`config.mk`:
```
export PLATFORM = ihp-sg13g2
export DESIGN_NAME = bram_stream_reader_flat
export DESIGN_NICKNAME = d
export VERILOG_FILES = /design/src/rtl/bram_stream_reader_if.sv /design/src/rtl/bram_stream_reader.sv /design/src/flat_wrapper.sv
export SDC_FILE = /design/constraint.sdc
export NUM_CORES = 1
export LEC_CHECK = 0
export ABC_AREA = 0
export BUFFER_PORTS_ARGS = -buffer_cell sg13g2_buf_2
export CAP_MARGIN = 20
export CORE_MARGIN = 30
export CORE_UTILIZATION = 40
export DETAILED_ROUTE_END_ITERATION = 10
export GPL_ROUTABILITY_DRIVEN = 0
export MAX_ROUTING_LAYER = Metal4
export PLACE_DENSITY_LB_ADDON = 0.08
export SYNTH_ARGS = -nofsm -noshare
export SYNTH_HDL_FRONTEND = slang
export SYNTH_SLANG_ARGS = --single-unit
```
`constraint.sdc`:
```
create_clock -name clk -period 2.2 [get_ports clk]
set_input_delay 0.44 -clock clk [delete_from_list [all_inputs] [get_ports clk]]
set_output_delay 0.44 -clock clk [all_outputs]
set_load 0.02 [all_outputs]
```
`src/rtl/bram_stream_reader_if.sv`:
```
// Stream output bundle of bram_stream_reader: valid/ready handshake carrying
// one RAM word per transfer plus an end-of-burst marker.
interface bram_stream_reader_if #(
  parameter int DataWidth = 8
);
  logic                 out_valid;
  logic                 out_ready;
  logic                 out_last;
  logic [DataWidth-1:0] out_data;

  modport master (
    output out_valid,
    output out_last,
    output out_data,
    input  out_ready
  );

  modport slave (
    input  out_valid,
    input  out_last,
    input  out_data,
    output out_ready
  );
endinterface

```
`src/rtl/bram_stream_reader.sv`:
```
// Burst reader: streams count words from a block RAM starting at base_addr.
// Define BRAM_STREAM_READER_OREG_EN to read through the RAM output register.
module bram_stream_reader #(
  parameter int AddrWidth = 12,
  parameter int DataWidth = 8
) (
  input  logic                 clk,
  input  logic                 reset,
  input  logic                 start,
  input  logic [AddrWidth-1:0] base_addr,
  input  logic [AddrWidth:0]   count,
  output logic                 ena,
  output logic                 regcea,
  output logic                 wea,
  output logic [AddrWidth-1:0] addra,
  input  logic [DataWidth-1:0] rd_data,
  bram_stream_reader_if.master strm,
  output logic                 busy,
  output logic                 done
);

`ifdef BRAM_STREAM_READER_OREG_EN
  localparam int Lat = 2;
`else
  localparam int Lat = 1;
`endif
  localparam int CountW = AddrWidth + 1;

  typedef enum logic [1:0] {
    IDLE,
    RUN,
    DRAIN
  } state_e;

  state_e               state_q, state_d;
  logic                 ena_q, ena_d;
  logic                 last_q, last_d;
  logic                 regcea_q, regcea_d;
  logic [AddrWidth-1:0] addra_q, addra_d;
  logic [AddrWidth-1:0] next_addr_q, next_addr_d;
  logic [CountW-1:0]    rd_left_q, rd_left_d;
  logic                 busy_q, busy_d;
  logic                 done_q, done_d;
  logic [Lat-1:0]       pipe_vld_q, pipe_vld_d;
  logic [Lat-1:0]       pipe_last_q, pipe_last_d;

  logic [1:0]           wr_ptr_q, wr_ptr_d;
  logic [1:0]           rd_ptr_q, rd_ptr_d;
  logic [2:0]           fifo_cnt_q, fifo_cnt_d;
  logic [DataWidth-1:0] fifo_data_q [4];
  logic                 fifo_last_q [4];

  logic                 push;
  logic                 pop;
  logic                 head_valid;
  logic [2:0]           pending;
  logic [3:0]           commit;
  logic                 room;

  assign head_valid = (fifo_cnt_q != 3'd0);
  assign push       = pipe_vld_q[Lat-1];
  assign pop        = head_valid && strm.out_ready;

  // Words already promised to the FIFO: reads on the RAM port or in its pipeline.
  always_comb begin
    pending = 3'(ena_q);
    for (int i = 0; i < Lat; i++) begin
      pending = pending + 3'(pipe_vld_q[i]);
    end
  end

  // The pop happens at the same edge a new read is issued, so it frees a slot.
  assign commit = 4'(fifo_cnt_q) + 4'(pending) - 4'(pop);
  assign room   = (commit < 4'd4);

  // NOTE: every always_comb output gets a default first so no path infers a latch.
  always_comb begin
    state_d     = state_q;
    ena_d       = 1'b0;
    last_d      = 1'b0;
    addra_d     = addra_q;
    next_addr_d = next_addr_q;
    rd_left_d   = rd_left_q;
    done_d      = 1'b0;

    pipe_vld_d[0]  = ena_q;
    pipe_last_d[0] = last_q;
    for (int i = 1; i < Lat; i++) begin
      pipe_vld_d[i]  = pipe_vld_q[i-1];
      pipe_last_d[i] = pipe_last_q[i-1];
    end

    unique case (state_q)
      IDLE: begin
        if (start) begin
          if (count == '0) begin
            done_d = 1'b1;
          end else begin
            ena_d       = 1'b1;
            addra_d     = base_addr;
            next_addr_d = base_addr + AddrWidth'(1);
            rd_left_d   = count - CountW'(1);
            last_d      = (count == CountW'(1));
            state_d     = (count == CountW'(1)) ? DRAIN : RUN;
          end
        end
      end
      RUN: begin
        if (room) begin
          ena_d       = 1'b1;
          addra_d     = next_addr_q;
          next_addr_d = next_addr_q + AddrWidth'(1);
          rd_left_d   = rd_left_q - CountW'(1);
          last_d      = (rd_left_q == CountW'(1));
          if (rd_left_q == CountW'(1)) begin
            state_d = DRAIN;
          end
        end
      end
      DRAIN: begin
        if (pop && fifo_last_q[rd_ptr_q]) begin
          state_d = IDLE;
          done_d  = 1'b1;
        end
      end
      default: state_d = IDLE;
    endcase

    regcea_d   = (Lat == 2) ? ena_q : 1'b0;
    busy_d     = (state_d != IDLE);
    wr_ptr_d   = wr_ptr_q + 2'(push);
    rd_ptr_d   = rd_ptr_q + 2'(pop);
    fifo_cnt_d = fifo_cnt_q + 3'(push) - 3'(pop);
  end

  // NOTE: sequential state uses non-blocking assignments so all flops update together.
  always_ff @(posedge clk or posedge reset) begin
    if (reset) begin
      state_q     <= IDLE;
      ena_q       <= 1'b0;
      last_q      <= 1'b0;
      regcea_q    <= 1'b0;
      addra_q     <= '0;
      next_addr_q <= '0;
      rd_left_q   <= '0;
      busy_q      <= 1'b0;
      done_q      <= 1'b0;
      pipe_vld_q  <= '0;
      pipe_last_q <= '0;
      wr_ptr_q    <= '0;
      rd_ptr_q    <= '0;
      fifo_cnt_q  <= '0;
    end else begin
      state_q     <= state_d;
      ena_q       <= ena_d;
      last_q      <= last_d;
      regcea_q    <= regcea_d;
      addra_q     <= addra_d;
      next_addr_q <= next_addr_d;
      rd_left_q   <= rd_left_d;
      busy_q      <= busy_d;
      done_q      <= done_d;
      pipe_vld_q  <= pipe_vld_d;
      pipe_last_q <= pipe_last_d;
      wr_ptr_q    <= wr_ptr_d;
      rd_ptr_q    <= rd_ptr_d;
      fifo_cnt_q  <= fifo_cnt_d;
    end
  end

  // NOTE: FIFO storage is not reset; entries are only visible through a non-zero count.
  always_ff @(posedge clk) begin
    if (push) begin
      fifo_data_q[wr_ptr_q] <= rd_data;
      fifo_last_q[wr_ptr_q] <= pipe_last_q[Lat-1];
    end
  end

  assign ena            = ena_q;
  assign regcea         = regcea_q;
  assign wea            = 1'b0;
  assign addra          = addra_q;
  assign busy           = busy_q;
  assign done           = done_q;
  assign strm.out_valid = head_valid;
  assign strm.out_data  = head_valid ? fifo_data_q[rd_ptr_q] : '0;
  assign strm.out_last  = head_valid && fifo_last_q[rd_ptr_q];

endmodule
```
`src/flat_wrapper.sv`:
```
// flat-port wrapper written by rule: the top's interface ports become plain ports
module bram_stream_reader_flat 
#(
  parameter int AddrWidth = 12,
  parameter int DataWidth = 8
)
  (clk, reset, start, base_addr, count, ena, regcea, wea, addra, rd_data, busy, done, strm_out_valid, strm_out_last, strm_out_data, strm_out_ready);
  bram_stream_reader_if #(.DataWidth(DataWidth)) strm_i ();
  input  logic clk;
  input  logic reset;
  input  logic start;
  input  logic [AddrWidth-1:0] base_addr;
  input  logic [AddrWidth:0] count;
  output logic ena;
  output logic regcea;
  output logic wea;
  output logic [AddrWidth-1:0] addra;
  input  logic [DataWidth-1:0] rd_data;
  output logic busy;
  output logic done;
  output wire logic [$bits(strm_i.out_valid)-1:0] strm_out_valid;
  output wire logic [$bits(strm_i.out_last)-1:0] strm_out_last;
  output wire logic [$bits(strm_i.out_data)-1:0] strm_out_data;
  input wire logic [$bits(strm_i.out_ready)-1:0] strm_out_ready;
  assign strm_out_valid = strm_i.out_valid;
  assign strm_out_last = strm_i.out_last;
  assign strm_out_data = strm_i.out_data;
  assign strm_i.out_ready = strm_out_ready;
  bram_stream_reader #(.AddrWidth(AddrWidth), .DataWidth(DataWidth)) u_core (.clk(clk), .reset(reset), .start(start), .base_addr(base_addr), .count(count), .ena(ena), .regcea(regcea), .wea(wea), .addra(addra), .rd_data(rd_data), .strm(strm_i), .busy(busy), .done(done));
endmodule
```
==> impl_metrics.tcl, run 1 <==
set metrics [dict create \
    status "finished, violations left" \
    violations "max-fanout violations" \
    tap-cell-count 0 \
    die_y_um 211.0 \
    fin_crit_ns 1.801 \
    hold_path_class "reg2reg" \
    yosysWarnings 1 \
    htreeDepth 4 \
    synthCells 507 \
    n_antenna_cell 0 \
    grt_pass1_wl_um 27410 \
    place_hpwl_um 14040 \
    final_area_um2 10680 \
    synth.top_cell.area_share_pct 47.29 \
    drive_gt1_share_pct 13.84 \
    grt_start_max_net_pins 17 \
    crit_path_end_kind "output port" \
    route.detailed.drc 0 \
    postCtsHoldBufs 0 \
    ys_seq_elements 88 \
    synth_xor_xnor_area_share_pct 3.184 \
    slew_headroom_pct 79.68 \
    avgSynthCellArea_um2 17.98 \
    port_buffers 61 \
    wl_metal2_um 9636 \
    routed_via_density 6.226 \
    antenna_found_initial 0 \
    grt_overflow 0 \
    routedWlPerCell_um 28.19 \
    fanout_violations 1 \
    synth_area_leaders "dfrbpq_1 47%, mux2_1 13%, o21ai_1 4.3%" \
    route.metal3.wl_um 7939 \
    track_usage_pct 7.482 \
    cts_tree "built" \
    worst_pin_slew_ns 0.5096 \
    setup_viol 0 \
    detail-route-antenna-nets 0 \
    area_growth_pct 17.17 \
    p_leak_uw 0.7803 \
    final.setup_skew_ns 0.01806 \
    worstSetupPathType "reg2out" \
    io_pins 64 \
    start_util_pct 41.03 \
    power_uw 7479 \
    hold_violations 0 \
    totalWireLength_um 17930 \
    yosysMostFrequentCell "dfrbpq_1" \
    coreArea_um2 22220 \
    cts_buffers 17 \
    clk_path_buf_depth 2 \
    synthTopCellsByCount "88 x dfrbpq_1, 67 x mux2_1, 43 x o21ai_1" \
    drtIter0Drc 140 \
    die_w_um 211.0 \
    syn_area_um2 9117 \
    grt_pass1_vias 4176 \
    muxShareOfSynthArea_pct 17.10 \
    yosys.area.top_type "dfrbpq_1" \
    arrival_ns 1.36 \
    yosysUniqueCellTypes 36 \
    dr.pass1.iters 4 \
    cp-start-kind "register" \
    ys_seq_area_share_pct 47.29 \
    rows 39 \
    yosys.area_share.simple_pct 15.01 \
    cts.reportedPaths.clkPinSlew_ns 0.03 \
    synth_compound_area_share_pct 11.39 \
    cp.required_ns 1.76 \
    cts_root_buf "buf_8" \
    finalCritPeriodShare_pct 81.88 \
    clock_latency_ns 0.31 \
    fmax_ghz 0.5552 \
    cts_resized 0 \
    cap_violations 0 \
    synth_comb_area_leader "multiplexers" \
    peakVddDrop_uv 4450 \
    clkSinkCount 88 \
    final_max_slew_viol_count 0 \
    rsz0062_at_grt "no" \
    finalSetupTns_ns 0 \
    pre_cts_ws_ns 0.2156 \
    nNetsFinal 667 \
    critPathMaxFanout 7 \
    synth-main-ff-cell "dfrbpq_1" \
    vias 3960 \
    die_area_um2 44510 \
    setup_ws_ns 0.3987 \
    place_area_um2 9890 \
    fin_hold_ws_ns 0.1918 \
    route.metal4.wl_um 351 \
    postCtsSetupBuffers 0 \
    p_per_area_nw_per_um2 700.0 \
]
==> critical path, stage by stage (launching register included) <==
cell and delay, ns:
dfrbpq_1 0.37, buf_2 0.25, mux4_1 0.26, nor2b_1 0.08, buf_2 0.11
==> cell usage in the layout, fill, tap and decap left out, types with 14 or more instances in the layout <==
| cell | synthesis | final |
|---|---|---|
| dfrbpq_1 | 88 | 88 |
| mux2_1 | 67 | 67 |
| buf_2 | 12 | 65 |
| o21ai_1 | 43 | 43 |
| buf_1 | 23 | 42 |
| inv_1 | 28 | 36 |
| tiehi | 1 | 36 |
| nand2_1 | 30 | 30 |
| a21oi_1 | 22 | 22 |
| nor2_1 | 22 | 22 |
| a22oi_1 | 22 | 22 |
| nor2b_1 | 16 | 16 |
| nand3_1 | 16 | 16 |
| buf_16 | 1 | 16 |
| nand2b_1 | 14 | 14 |
| nor3_1 | 14 | 14 |
==> final timing paths <==
check	to	start	cells past startpoint	slack, ns
setup / recovery	strm_out_data[1]	u_core.rd_ptr_q[0]	4	0.40
hold / removal	u_core.pipe_last_q	u_core.last_q	0	0.19
hold reg to reg	u_core.pipe_last_q	u_core.last_q	0	0.19
min in group asynchronous	u_core.next_addr_q[0]	reset	3	0.61
max in group asynchronous	u_core.fifo_cnt_q[2]	reset	4	1.20
setup reg to reg	u_core.next_addr_q[9]	u_core.state_q[0]	7	0.52
==> cells by family (layout without fill, tap and decap cells) <==
kind of cell    Yosys count  after routing
compound gates          103            103
simple gates            151            151
flops                    88             88
buf+inv                  67            160
other cells               2             38
xor+xnor                 20             20
mux                      76             76
==> sequential cells by signal (all words and copies together) (netlist names) <==
| register | count |
|---|---|
| u_core.wr_ptr_q | 2 |
| u_core.done | 1 |
| u_core.pipe_last_q | 1 |
| u_core.addra | 12 |
| u_core.pipe_vld_q | 1 |
| u_core.state_q | 2 |
| u_core.ena | 1 |
| u_core.fifo_data_q | 32 |
| u_core.rd_left_q | 13 |
| u_core.rd_ptr_q | 2 |
| u_core.fifo_cnt_q | 3 |
| u_core.fifo_last_q | 4 |
| u_core.next_addr_q | 12 |
| u_core.last_q | 1 |
| u_core.busy | 1 |
==> power by group <==
group / switching (µW) / total (µW) / internal, µW
clock: 513 / 1610 / 1100
combinational: 1130 / 2380 / 1250
sequential: 329 / 3490 / 3160
total: 1970 / 7480 / 5510
==> per-stage QoR <==
step	instances	util [%]
floorplan	543	-
global placement	611	44.51
detailed placement	611	44.51
CTS	636	48.08
global route	636	48.08
finish	636	48.08
==> routing by layer <==
metal | vias up | part of all wire (%) | GRT usage, %
Metal3 | 54 | 44 | 8.811
Metal5 | - | 0 | -
Metal1 | 2079 | - | -
Metal2 | 1827 | 54 | 13.11
Metal4 | 0 | 2.0 | 0.1657
==> final cells by class <==
| cell class | instances | area (µm²) |
|---|---|---|
| Fill cell | 1321 | 11540 |
| Multi-Input combinational cell | 350 | 4257 |
| Clock buffer | 17 | 749.3 |
| Sequential cell | 88 | 4311 |
| Inverter | 28 | 152.4 |
| Clock inverter | 8 | 43.55 |
| Timing Repair Buffer | 107 | 894.5 |
| Tie cell | 38 | 275.8 |
Power figures use the tool's default switching activity.
==> run 2: changes to the inputs <==
- clock period: 2.2 -> 1.6 ns (I/O delays scaled with it)
==> impl_metrics.tcl, run 2 (same netlist as run 1, synthesis figures left out) <==
set metrics [dict create \
    coreArea_um2 22220 \
    path_cells "nand2b_2 -> buf_1 -> mux2_1 -> nand4_1 -> mux2_1 -> o21ai_1 -> a22oi_1" \
    final_max_slew_viol_count 0 \
    tap-cell-count 0 \
    crit_buf_inv 1 \
    crit_end "u_core.next_addr_q[6]" \
    r2r_end "u_core.next_addr_q[6]" \
    grt_start_max_net_pins 17 \
    port_buffers 61 \
    clkSinkCount 88 \
    finalCritPeriodShare_pct 91.62 \
    cts_tree "built" \
    drtIter0Drc 194 \
    grt_pass1_vias 4146 \
    finalSetupTns_ns 0 \
    slew_headroom_pct 81.72 \
    cp-start-kind "register" \
    critPathMaxFanout 7 \
    routedWlPerCell_um 28.24 \
    place_hpwl_um 14240 \
    cp.depth 7 \
    grt_util_metal2_pct 14.50 \
    clk_path_buf_depth 2 \
    status "finished, violations left" \
    n_antenna_cell 0 \
    top_register "u_core.fifo_data_q" \
    final_util_pct 48.96 \
    dr.pass1.iters 4 \
    p_per_area_nw_per_um2 956.6 \
    htreeDepth 4 \
    cts_root_buf "buf_8" \
    grt.busiest_layer "Metal2" \
    route.detailed.drc 0 \
    die_y_um 211.0 \
    arrival_ns 1.64 \
    rrSetupSlack_ns 0.13 \
    hold_violations 0 \
    cp-startpoint "u_core.state_q[1]" \
    postCtsHoldBufs 0 \
    grt_use_metal3_pct 8.443 \
    cpMaxStageDelayCell "nand4_1" \
    io_pins 64 \
    grt_overflow 0 \
    peakVddDrop_uv 13510 \
    setup_viol 0 \
    cap_violations 0 \
    grt.metal4_usage_pct 0 \
    largestRegisters "u_core.fifo_data_q x32, u_core.rd_left_q x13" \
    fmax_ghz 0.6822 \
    start_util_pct 41.03 \
    cts_buffers 17 \
    rows 39 \
    postCtsSetupBuffers 0 \
    rr_startpoint "u_core.state_q[1]" \
    reg2reg_depth 7 \
    die_w_um 211.0 \
    grt_pass1_wl_um 28080 \
    nNetsFinal 684 \
    worst_pin_slew_ns 0.4583 \
    cp.required_ns 1.77 \
    antenna_found_initial 0 \
    vias 3927 \
    fin_hold_ws_ns 0.1936 \
    final_common_cell "dfrbpq_1" \
    cp_common_cell "mux2_1" \
    track_usage_pct 7.715 \
    rsz0062_at_grt "no" \
    clock_latency_ns 0.30 \
    largest_reg_flops 32 \
    fanout_violations 1 \
    final.setup_skew_ns 0.003764 \
    hold_path_class "reg2reg" \
    critPathMaxStageDelay_ns 0.26 \
    p_leak_uw 0.7740 \
    totalWireLength_um 18440 \
    min_from "u_core.last_q" \
    drive_gt1_share_pct 15.93 \
    crit_path_end_kind "register" \
    die_area_um2 44510 \
    routed_via_density 6.014 \
    worstSetupPathType "reg2reg" \
    fin_crit_ns 1.466 \
    cts.reportedPaths.clkPinSlew_ns 0.03 \
    violations "max-fanout violations" \
    detail-route-antenna-nets 0 \
    area_growth_pct 19.32 \
    cpLargestDelayFamily "simple AND/OR/NAND/NOR gates" \
    final_cell_mix "87 x dfrbpq_1, 75 x buf_2, 67 x mux2_1" \
]
==> run 2: cell count changes in the layout (fill, tap and decap cells not counted) <==
| cell | previous run | this run |
|---|---|---|
| buf_8 | 1 | 3 |
| buf_4 | 0 | 1 |
| nor3_2 | 0 | 1 |
| dfrbpq_1 | 88 | 87 |
| buf_2 | 65 | 75 |
| nor3_1 | 14 | 13 |
| nand2b_1 | 14 | 13 |
| dfrbpq_2 | 0 | 1 |
| nand2b_2 | 0 | 1 |
| buf_1 | 42 | 46 |
==> run 2: worst min-delay path by stage <==
| stage | end | slack (ns) | cells after the start |
|---|---|---|---|
| 5_1_grt | u_core.pipe_last_q | 0.20 | 0 |
| 3_5_place_dp | u_core.pipe_last_q | 0.18 | 0 |
| 3_3_place_gp | u_core.pipe_last_q | 0.19 | 0 |
| 6_report | u_core.pipe_last_q | 0.19 | 0 |
| 2_1_floorplan | u_core.pipe_last_q | 0.18 | 0 |
| 4_1_cts | u_core.pipe_last_q | 0.19 | 0 |
==> run 2: metrics by stage <==
step           cells  total power [µW]  area [µm²]  worst slack [ns]
3_3_place_gp     628              8184       10070          -0.03387
5_1_grt          653             10950       10880          0.003308
2_1_floorplan    543              7312        9379           0.04009
6_report         653             10410       10880            0.1341
4_1_cts          653             10510       10860          0.007309
3_5_place_dp     628              8245       10070          -0.02475
==> run 2: metal layers <==
layer / vias up / part of all wire, % / routed length, µm
Metal3: 45 / 42 / 7800
Metal5: - / 0 / 0
Metal1: 2103 / - / -
Metal2: 1779 / 56 / 10410
Metal4: 0 / 1.2 / 228
==> run 2: power breakdown <==
part           total (µW)  internal [µW]  switching (µW)
sequential           4800           4340             457
combinational        3380           1790            1600
clock                2220           1510             709
==> run 2: what timing repair did <==
item                                    in CTS  in global routing
gates cloned                                 0                  0
resized for setup                            2                  3
pin swaps                                    0                  1
endpoints found under the setup margin       9                 10
==> run 2: layout make-up <==
| type | instances | area, µm² |
|---|---|---|
| Sequential cell | 88 | 4313 |
| Clock buffer | 17 | 749.3 |
| Clock inverter | 8 | 43.55 |
| Timing Repair Buffer | 124 | 1076 |
| Multi-Input combinational cell | 350 | 4269 |
| Inverter | 28 | 152.4 |
| Fill cell | 1297 | 11340 |
| Tie cell | 38 | 275.8 |
==> run 3: changes to the inputs <==
- SETUP_SLACK_MARGIN: unset -> 0.2
==> impl_metrics.tcl, run 3 (same netlist as run 1, synthesis figures left out) <==
set metrics [dict create \
    hold_path_class "reg2reg" \
    crit_end "u_core.next_addr_q[10]" \
    rsz0062_at_grt "yes" \
    track_usage_pct 7.658 \
    die_area_um2 44510 \
    cts_root_buf "buf_8" \
    rr_startpoint "u_core.state_q[0]" \
    critPathMaxFanout 8 \
    final_max_slew_viol_count 0 \
    arrival_ns 1.55 \
    n_antenna_cell 0 \
    io_pins 64 \
    start_util_pct 41.03 \
    fin_crit_ns 1.373 \
    routedWlPerCell_um 27.59 \
    setup_ws_ns 0.2274 \
    r2r_end "u_core.next_addr_q[10]" \
    clock_latency_ns 0.30 \
    largestRegisters "u_core.fifo_data_q x32, u_core.rd_left_q x13" \
    rrSetupSlack_ns 0.23 \
    p_leak_uw 0.7667 \
    top_register "u_core.fifo_data_q" \
    postCtsHoldBufs 0 \
    status "finished, violations left" \
    grt_overflow 0 \
    grt_start_max_net_pins 17 \
    p_per_area_nw_per_um2 957.1 \
    clk_path_buf_depth 2 \
    grt_pass1_vias 4294 \
    totalWireLength_um 18320 \
    cts_buffers 17 \
    cap_violations 0 \
    antenna_found_initial 0 \
    hold_violations 0 \
    final_common_cell "dfrbpq_1" \
    route.metal3.wl_um 7968 \
    slew_headroom_pct 87.21 \
    peakVddDrop_uv 14790 \
    cp-start-kind "register" \
    htreeDepth 4 \
    worstSetupPathType "reg2reg" \
    area_growth_pct 21.77 \
    port_buffers 61 \
    crit_path_end_kind "register" \
    route.detailed.drc 0 \
    vias 4040 \
    finalCritPeriodShare_pct 85.79 \
    die_y_um 211.0 \
    worst_pin_slew_ns 0.3207 \
    fanout_violations 1 \
    cp.required_ns 1.78 \
    route.metal4.wl_um 112 \
    largest_reg_flops 32 \
    drive_gt1_share_pct 18.83 \
    drtIter0Drc 163 \
    clkSinkCount 88 \
    cts.reportedPaths.clkPinSlew_ns 0.03 \
    violations "max-fanout violations" \
    die_w_um 211.0 \
    final.setup_skew_ns 0.009925 \
    final_cell_mix "83 x dfrbpq_1, 75 x buf_2, 66 x mux2_1" \
    detail-route-antenna-nets 0 \
    coreArea_um2 22220 \
    rows 39 \
    cts_tree "built" \
    grt_pass1_wl_um 28320 \
    cp-startpoint "u_core.state_q[0]" \
    tap-cell-count 0 \
    routed_via_density 6.084 \
    setup_viol 0 \
    reg2reg_depth 8 \
    place_hpwl_um 14480 \
    pre_cts_ws_ns -0.01549 \
    fillers 1269 \
    wl_metal2_um 10240 \
    finalSetupTns_ns 0 \
    final_util_pct 49.97 \
    dr.pass1.iters 4 \
    nNetsFinal 695 \
    fmax_ghz 0.7285 \
]
-- run 3: repair_timing --
item / in CTS / in global routing
setup endpoints to repair: 34 / 36
pin swaps: 2 / 7
gates resized for setup: 10 / 16
endpoints found under the hold margin: 0 / 0
gates cloned: 0 / 0
setup buffers: 5 / 5
-- run 3: layout make-up --
type	count	area (µm²)	share of cell area (%)
clock inverter	8	43.55	0.3922
timing repair buffer	135	1265	11.39
clock buffer	17	749.3	6.749
tie	38	275.8	2.484
multi-input combinational	350	4295	38.68
sequential	88	4320	38.91
inverter	28	154.2	1.389
-- run 3: critical path, cell delays in order (launching register included) --
cell and delay, ns:
dfrbpq_2 0.19, nor2b_2 0.16, buf_1 0.10, nand4_1 0.16, a221oi_1 0.18, buf_2 0.15
nand4_1 0.14, a22oi_1 0.09, nand3b_1 0.08
-- run 3: per-layer routing --
layer | global-route usage [%] | vias up | share of wire [%]
Metal1 | - | 2129 | -
Metal2 | 13.76 | 1870 | 56
Metal3 | 8.880 | 41 | 43
Metal4 | 0 | 0 | 0.61
Metal5 | - | - | 0
-- run 3: stage by stage --
| stage | instances | instance area (µm²) | hold WS [ns] | power, µW |
|---|---|---|---|---|
| 2_1_floorplan | 543 | 9380 | 0.1836 | 7310 |
| 3_3_place_gp | 629 | 10130 | 0.1867 | 8293 |
| 3_5_place_dp | 629 | 10130 | 0.1882 | 8357 |
| 4_1_cts | 659 | 11000 | 0.1917 | 10650 |
| 5_1_grt | 664 | 11100 | 0.2018 | 11200 |
| 6_report | 664 | 11100 | 0.1956 | 10630 |
-- run 3: worst min-delay path by stage --
| stage | start | to | slack, ns | depth (start not counted) |
|---|---|---|---|---|
| floorplan | u_core.last_q | u_core.pipe_last_q | 0.18 | 0 |
| detailed placement | u_core.last_q | u_core.pipe_last_q | 0.19 | 0 |
| finish | u_core.last_q | u_core.pipe_last_q | 0.20 | 0 |
| CTS | u_core.last_q | u_core.pipe_last_q | 0.19 | 0 |
| global route | u_core.last_q | u_core.pipe_last_q | 0.20 | 0 |
| global placement | u_core.last_q | u_core.pipe_last_q | 0.19 | 0 |
-- run 3: where the power goes --
group | internal [µW] | total [µW] | switching [µW]
combinational | 1980 | 3630 | 1660
clock | 1510 | 2210 | 700
sequential | 4350 | 4780 | 432
total | 7840 | 10600 | 2790
